==> config.mk <==
export PLATFORM = ihp-sg13g2
export DESIGN_NAME = cmp_seq_unit
export DESIGN_NICKNAME = d
export VERILOG_FILES = /design/src/rtl/cmp_seq_unit.sv
export SDC_FILE = /design/constraint.sdc
export NUM_CORES = 1
export LEC_CHECK = 0
export BUFFER_PORTS_ARGS = -buffer_cell sg13g2_buf_2
export CORE_ASPECT_RATIO = 1.2
export CORE_MARGIN = 22
export CORE_UTILIZATION = 57
export CTS_CLUSTER_DIAMETER = 30
export DETAILED_ROUTE_END_ITERATION = 8
export GPL_ROUTABILITY_DRIVEN = 0
export PLACE_DENSITY = 0.94
export SLEW_MARGIN = 25
export SYNTH_ARGS = -nofsm -noshare
export SYNTH_HDL_FRONTEND = slang
export SYNTH_SLANG_ARGS = --single-unit
==> constraint.sdc <==
create_clock -name clk -period 2.05 [get_ports clk]
set_input_delay 0 -clock clk [delete_from_list [all_inputs] [get_ports clk]]
set_output_delay 0 -clock clk [all_outputs]
set_load 0.005 [all_outputs]
==> src/rtl/cmp_seq_unit.sv <==
// cmp_seq_unit: multi-cycle slice-serial comparator (SLT/SLTU/EQ/NE) with early exit on the first differing slice
module cmp_seq_unit #(
  parameter int WIDTH = 32,
  parameter int SLICE = 8
) (
  input  logic             clk,
  input  logic             reset_n,
  input  logic             start,
  input  logic [1:0]       op,
  input  logic [WIDTH-1:0] a,
  input  logic [WIDTH-1:0] b,
  output logic             busy,
  output logic             done,
  output logic [WIDTH-1:0] result
);
  localparam int NSLICE = WIDTH / SLICE;
  localparam int IW = NSLICE > 1 ? $clog2(NSLICE) : 1;
  typedef enum logic [1:0] {IDLE, RUN, DONE} state_t;
  state_t state, state_n;
  logic [IW-1:0] idx;
  logic [WIDTH-1:0] a_q, b_q;
  logic [1:0] op_q;
  logic res_q;
  logic [SLICE-1:0] top, sa, sb;
  logic accept, diff, lt, last, dec;
  always_comb begin
    top = '0;
    top[SLICE-1] = op_q == 2'b00 && idx == IW'(NSLICE - 1);
    sa = SLICE'(a_q >> (idx * SLICE)) ^ top;
    sb = SLICE'(b_q >> (idx * SLICE)) ^ top;
    diff = sa != sb;
    lt = sa < sb;
    last = diff || idx == '0;
    dec = op_q[1] ? (diff ^ ~op_q[0]) : lt;
    accept = state != RUN && start;
    state_n = accept ? RUN : state == RUN ? (last ? DONE : RUN) : IDLE;
  end
  always_ff @(posedge clk or negedge reset_n) begin
    if (!reset_n) begin
      state <= IDLE;
      idx <= IW'(NSLICE - 1);
      a_q <= '0;
      b_q <= '0;
      op_q <= '0;
      res_q <= 1'b0;
    end else begin
      state <= state_n;
      if (accept) begin
        a_q <= a;
        b_q <= b;
        op_q <= op;
        idx <= IW'(NSLICE - 1);
      end else if (state == RUN) begin
        if (last) res_q <= dec;
        else idx <= idx - IW'(1);
      end
    end
  end
  assign busy = state == RUN;
  assign done = state == DONE;
  assign result = WIDTH'(res_q);
endmodule

Word level (Yosys, flattened, before mapping)

Cells that the tools add are included.

Register bits: 71
Input port bits: 69
Output and inout bits: 34

$add $sub $neg: 1
Order comparisons: 1
Eq/ne operators: 6
Shift-type cells: 2
Multiplexer cells: 7
Bitwise gates (word level): 5
Reductions and logical operators: 8

Operators with widths:

| cell                                                 | number |
|---|---|
| right shift 32 x 5 -> 8 bit                          | 2 |
| XOR 8 bit                                            | 2 |
| two-way mux 2 bit                                    | 6 |
| less-than comparator 8 bit                           | 1 |
| != test 8 bit                                        | 1 |
| equality test 2 bit (second input constant)          | 2 |
| zero test 2 bit                                      | 2 |
| AND reduction 3 bit                                  | 1 |
| equality test 2 x 1 -> 1 bit (second input constant) | 1 |
| logical AND 1 bit                                    | 2 |
| != test 2 x 1 -> 1 bit (second input constant)       | 1 |
| != test 2 bit (second input constant)                | 1 |
| NOT 1 bit                                            | 2 |
| AND reduction 2 bit                                  | 1 |
| nonzero test 2 bit                                   | 1 |
| subtractor 2 x 1 -> 2 bit (second input constant)    | 1 |
| logical OR 1 bit                                     | 1 |
| two-way mux 1 bit                                    | 1 |
| XOR 1 bit                                            | 1 |

Logic depth before layout (Yosys ltp)

Gate-level depths: netlist of the first run.

Depth in word-level cells: 8
Depth in mapped cells: 9
Mapped depth without buffers: 7

Least setup slack after synthesis of the first run

No wires, ideal clock.

Path kind: register to register
Start: register idx[0]
End: register idx[0]
Setup time: 0.123 ns
Arrival time: 1.295 ns
Required time: 1.927 ns
Slack: 0.632 ns
Cell stages (with the launch flop): 10
Path buffers: 2
Path through: dfrbpq_1 -> buf_8 -> buf_16 -> mux4_1 -> or2_1 -> a21o_1 -> nor4_2 -> and2_2 -> and3_1 -> nor3_2

Cells in the longest elaborated chain, start to end: 7

Ends and longest elaborated chain:

| item                                                                | RTL line | text |
|---|---|---|
| from (decl)                                                         | 20       | `logic [IW-1:0] idx;` |
| from (signal assigned)                                              | 41       | `idx <= IW'(NSLICE - 1);` |
| from (signal assigned)                                              | 52       | `idx <= IW'(NSLICE - 1);` |
| from (signal assigned)                                              | 55       | `else idx <= idx - IW'(1);` |
| branches (longest 7 deep; another with right shift 32 x 5 -> 8 bit) | -        |  |

Parallel ways; which one is timed is not known. The select of a mux whose other input is x is not followed.
A chain may end at the register's enable or synchronous reset.

Worst setup path in the final report of the first run

Start: register idx[0]
End: register idx[1]

The elaborated chain is that of the path after synthesis.

==> flow_summary.json, run 1 <==
{
  "grt_pass1_vias": 2746,
  "r2r_start": "idx[0]",
  "synth_seq_cells": 71,
  "maxCapViolCount": 0,
  "start_kind": "flop",
  "worstPathRequired_ns": 2.25,
  "wl_per_cell_microns": 31.8,
  "leakage_nw": 237,
  "path_class": "flop to flop",
  "drt_iter0_drc": 122,
  "wirelength_microns": 13700,
  "hold_violations": 0,
  "layout-drive-gt1-share_pct": 21.8,
  "clock_path_buffers": 2,
  "htree_levels": 4,
  "fp.dieW_microns": 140,
  "clock.fmax_mhz": 554,
  "num_vias": 2576,
  "final_nets": 493,
  "seq_area_frac_synth_pct": 55.7,
  "fillers": 340,
  "crit_arrival_ns": 2.00,
  "startpoint": "idx[0]",
  "violations": "fanout limit",
  "synth_top_area_cell": "dfrbpq_1",
  "antenna_found_initial": 0,
  "initial_core_util_pct": 58.0,
  "dp_hpwl_microns": 9240,
  "die_h_microns": 159,
  "crit_fanout": 7,
  "wl_metal2_microns": 7630,
  "via_per_inst": 5.98,
  "relSlewSlack_pct": 89.2,
  "die_area_sq_um": 22200,
  "finalSetupViolations": 0,
  "synth_area_leaders": "dfrbpq_1 56%, mux2_1 19%, mux4_1 9.8%",
  "synthFlopType": "dfrbpq_1",
  "diodes": 0,
  "cts_setup_buffers": 0,
  "finalSetupTns_ns": 0,
  "yosys_warnings": 1,
  "dr.pass1.iters": 4,
  "finClkSkew_ns": 0.00531,
  "numCtsBuffers": 17,
  "grt_max_degree": 17,
  "period_needed_ns": 1.81,
  "grt_usage_pct": 8.78,
  "instances_no_fill": 431,
  "numPortBuffers": 71,
  "tightest_slew_ns": 0.271,
  "synth.top_cell.area_share_pct": 55.7,
  "coreArea_sq_um": 10800,
  "num_tap_cells": 0,
  "min_from": "b[2]",
  "final_cell_mix": "73 x buf_2, 71 x dfrbpq_1, 68 x dlygate4sd3_1",
  "worst_skew_pair.late_latency_ns": 0.34,
  "ir_drop_mv": 4.67,
  "critPathTopFamily": "simple AND/OR/NAND/NOR gates",
  "path_buf_inv": 1,
  "drc": 0,
  "area_growth_pct": 35.5,
  "grt-ovfl-total": 0,
  "crit_path_cell_trace": "buf_2 > mux4_1 > xnor2_1 > nand3_1 > nor4_2 > and2_2 > a21oi_1 > nor2_1",
  "p_per_area_nw_per_um2": 448,
  "cts-root-buf": "buf_4",
  "ant_nets": 0,
  "final_common_cell": "buf_2",
  "synth_area_per_cell_sq_um": 24.7,
  "netlist_instances": 253,
  "period_share_pct": 88.1,
  "crit_path_end_kind": "flop",
  "hp-class": "input port to flop",
  "dp.cells": 337,
  "cts_tree": "done",
  "clock-sinks": 71,
  "synth.distinct_cells": 29,
  "clkSlewWorstSetupHoldPaths_ns": 0.03,
  "rsz0062_at_grt": "no",
  "wl_metal3_microns": 5540,
  "grt_pass1_wl_microns": 20600,
  "slew_viol_final": 0,
  "worst_path_max_delay_cell": "dfrbpq_1",
  "slowest_delay_ns": 0.34,
  "rows": 30,
  "num_io_pins": 103,
  "synthesis.area_sq_um": 6250,
  "wl_metal4_microns": 517,
  "outcome": "finished with violations",
  "drv_fanout": 1
}
[cell families after synthesis]
group | Yosys count | synth area share [%]
mux | 82 | 28.9
flops | 71 | 55.7
buf+inv | 48 | 6.91
simple gates | 33 | 5.11
compound gates | 13 | 2.12
xor+xnor | 5 | 1.16
other cells | 1 | 0.116
[registers in the layout, summed over array words and instances, names as in the netlist]
register and cells:
a_q 32, state 2, op_q 2, b_q 32, idx 2, res_q 1
[worst reg2reg max path: cells and delay by family, from the launching register on]
| family | cells | stage delay (ns) |
|---|---|---|
| mux | 1 | 0.29 |
| flops | 1 | 0.34 |
| simple gates | 4 | 0.64 |
| xor+xnor | 1 | 0.09 |
| buf+inv | 1 | 0.23 |
| compound gates | 1 | 0.07 |
[through the flow]
| stage | worst slack [ns] | hold slack (ns) | total power [mW] | util (%) | area, sq um |
|---|---|---|---|---|---|
| after floorplan | 0.632 | 0.0970 | 2.57 | - | 6470 |
| after global placement | 0.343 | 0.189 | 2.70 | 64.2 | 6920 |
| after detailed placement | 0.299 | 0.190 | 2.72 | 64.2 | 6920 |
| after CTS | 0.287 | 0.201 | 3.77 | 78.6 | 8470 |
| after global routing | 0.161 | 0.192 | 3.91 | 78.6 | 8470 |
| final | 0.245 | 0.216 | 3.80 | 78.6 | 8470 |
[cells in the mapped netlist, types with 2 or more instances]
cell      number
nor2_1         4
buf_8          3
o21ai_1        3
xor2_1         2
nand3_1        3
xnor2_1        3
buf_1         40
nor2b_1        4
nand2b_1       9
a21o_1         2
nor3_1         2
nand2_1        3
dfrbpq_1      71
inv_1          3
a21oi_1        6
nand3b_1       2
mux2_1        66
mux4_1        16
[final timing paths]
kind,to,slack (ns),cells past startpoint
setup / recovery,idx[1],0.24,8
min in group asynchronous,b_q[12],0.23,2
setup reg to reg,idx[1],0.24,8
hold reg to reg,b_q[16],0.32,1
hold / removal,b_q[2],0.22,3
max in group asynchronous,state[0],1.03,5
[layout make-up]
| class | instances | area [sq um] | share of cell area, % |
|---|---|---|---|
| clock inverter | 9 | 49.0 | 0.578 |
| clock buffer | 17 | 392 | 4.63 |
| tie | 31 | 225 | 2.66 |
| inverter | 3 | 16.3 | 0.193 |
| sequential | 71 | 3480 | 41.1 |
| multi-input combinational | 133 | 2330 | 27.5 |
| timing repair buffer | 167 | 1980 | 23.4 |
[layer usage]
| metal | part of all wire [%] | track usage (%) |
|---|---|---|
| Metal5 | 0.022 | 0 |
| Metal4 | 3.8 | 0.333 |
| Metal3 | 40 | 12.4 |
| Metal2 | 56 | 23.8 |
[power by group]
group	switching, mW	total, mW	internal [mW]
Clock	0.384	0.985	0.601
Sequential	0.101	2.25	2.15
Combinational	0.209	0.564	0.355
[timing repair]
item / in CTS / in global routing
hold buffers: 68 / 0
resized for setup: 0 / 0
hold endpoints to repair: 71 / 0
Note: power is estimated with default switching activity, not from simulation.
==> run 2, diff against run 1 <==
--- a/config.mk
+++ b/config.mk
@@ -6,13 +6,14 @@
 export NUM_CORES = 1
 export LEC_CHECK = 0
 export BUFFER_PORTS_ARGS = -buffer_cell sg13g2_buf_2
+export CAP_MARGIN = 25
 export CORE_ASPECT_RATIO = 1.2
 export CORE_MARGIN = 22
-export CORE_UTILIZATION = 57
+export CORE_UTILIZATION = 35
 export CTS_CLUSTER_DIAMETER = 30
 export DETAILED_ROUTE_END_ITERATION = 8
 export GPL_ROUTABILITY_DRIVEN = 0
-export PLACE_DENSITY = 0.94
+export PLACE_DENSITY = 0.57
 export SLEW_MARGIN = 25
 export SYNTH_ARGS = -nofsm -noshare
 export SYNTH_HDL_FRONTEND = slang
==> run 2 against run 1 <==
Compared with the run above:
- the run still ends with fanout limit unresolved
- design area rose by 4.4%
- clock skew fell by 0.0012 ns
- critical path depth did not move
- sequential share of layout area fell by 1.7 points
- critical path type unchanged
- critical endpoint is now idx[0]
- largest cell class unchanged
- highest routed layer is now Metal4
==> flow_summary.json, run 2 (synthesis results as in run 1) <==
{
  "outcome": "finished with violations",
  "area_growth_pct": 41.5,
  "p_per_area_nw_per_um2": 502,
  "layout-drive-gt1-share_pct": 22.5,
  "grt_usage_pct": 5.82,
  "whs_ns": 0.0639,
  "worstPathRequired_ns": 2.22,
  "cts-root-buf": "buf_8",
  "finalSetupTns_ns": 0,
  "largestRegisters": "a_q (32), b_q (32)",
  "worst_skew_pair.late_latency_ns": 0.29,
  "p_int_mw": 3.69,
  "period_share_pct": 84.7,
  "clock-sinks": 71,
  "crit_fanout": 7,
  "final_nets": 493,
  "violations": "fanout limit",
  "clock.fmax_mhz": 576,
  "p_comb_share_pct": 12.3,
  "grt_pass1_vias": 2760,
  "num_tap_cells": 0,
  "pwr-share-seq_pct": 50.5,
  "grt_pass1_wl_microns": 19700,
  "dp_hpwl_microns": 10200,
  "wl_metal3_microns": 5730,
  "die_area_sq_um": 31600,
  "htree_levels": 4,
  "die_h_microns": 190,
  "wirelength_microns": 13000,
  "numPortBuffers": 71,
  "drc": 0,
  "num_vias": 2347,
  "rows": 38,
  "clock_path_buffers": 2,
  "initial_core_util_pct": 35.8,
  "leakage_nw": 625,
  "slew_viol_final": 0,
  "clkSlewWorstSetupHoldPaths_ns": 0.03,
  "period_needed_ns": 1.74,
  "wl_per_cell_microns": 30.1,
  "crit_path_end_kind": "flop",
  "wl_metal4_microns": 223,
  "grt-ovfl-total": 0,
  "final_cell_mix": "74 x buf_2, 71 x dfrbpq_1, 67 x dlygate4sd3_1",
  "crit_arrival_ns": 1.91,
  "cts_tree": "done",
  "dr.pass1.iters": 5,
  "finalSetupViolations": 0,
  "final_common_cell": "buf_2",
  "grt_max_degree": 17,
  "drt_iter0_drc": 86,
  "maxCapViolCount": 0,
  "fin_ws_ns": 0.313,
  "drv_fanout": 1,
  "ir_drop_mv": 4.57,
  "coreArea_sq_um": 17400,
  "numCtsBuffers": 17,
  "fp.dieW_microns": 166,
  "switching_share_pct": 17.0,
  "rsz0062_at_grt": "no",
  "diodes": 0,
  "cts_setup_buffers": 0,
  "finClkSkew_ns": 0.00415,
  "via_per_inst": 5.45,
  "hold_violations": 0,
  "hp-class": "input port to flop",
  "start_kind": "flop",
  "relSlewSlack_pct": 86.8,
  "path_class": "flop to flop",
  "tightest_slew_ns": 0.332,
  "ant_nets": 0,
  "dp_slack_ns": 0.314,
  "p_switching_uw": 755,
  "pwr-share-clk_pct": 37.2,
  "wl_metal2_microns": 7020,
  "num_io_pins": 103,
  "antenna_found_initial": 0
}
-- run 2: cell types whose count changed in the layout (fill, tap and decap cells not counted) --
cell | before | now
dlygate4sd3_1 | 68 | 67
buf_2 | 73 | 74
buf_16 | 0 | 16
buf_8 | 17 | 3
buf_1 | 25 | 23
-- run 2: metal layers --
layer / GRT usage [%] / part of all wire [%]
Metal3: 9.40 / 44
Metal4: 0.303 / 1.7
Metal2: 14.2 / 54
Metal5: 0 / 0
-- run 2: timing repair --
item | CTS | global route
hold buffers | 67 | 0
resized for setup | 0 | 0
hold endpoints to repair | 69 | 0
-- run 2: final timing paths --
kind	startpoint	to	slack (ns)	depth (start not counted)
worst max-delay path	idx[0]	idx[0]	0.31	8
worst min-delay path	start	state[0]	0.06	3
worst max register to register	idx[0]	idx[0]	0.31	8
worst min register to register	a_q[11]	a_q[11]	0.31	1
max in group asynchronous	reset_n	a_q[14]	1.09	5
min in group asynchronous	reset_n	b_q[21]	0.28	2
-- run 2: per-stage QoR --
stage	cells	power, mW	cell area [sq um]	util, %
global route	431	4.59	8840	50.7
detailed placement	338	2.72	6950	39.8
CTS	431	4.47	8840	50.7
global placement	338	2.73	6950	39.8
floorplan	283	2.57	6470	-
finish	431	4.44	8840	50.7
-- run 2: layout make-up --
class,count,area (sq um)
clock buffers,17,749
clock inverters,9,49.0
fillers,914,8600
inverters,3,16.3
multi-input cells,133,2330
flip-flops and latches,71,3480
tie cells,31,225
repair buffers,167,1990
-- run 2: power by group through the flow --
stage	Sequential [mW]	Clock, mW	Combinational, mW
floorplan	2.22	0	0.353
global route	2.27	1.73	0.594
global placement	2.27	0	0.457
CTS	2.25	1.68	0.542
finish	2.24	1.65	0.546
detailed placement	2.26	0	0.461
-- run 2: worst max-delay path, cell delays in order, from the launching register on --
cell      delay [ns]
dfrbpq_1        0.39
buf_8           0.18
mux4_1          0.26
or2_1           0.14
a21o_1          0.13
nor4_2          0.17
and2_2          0.17
and3_1          0.14
nor3_2          0.03
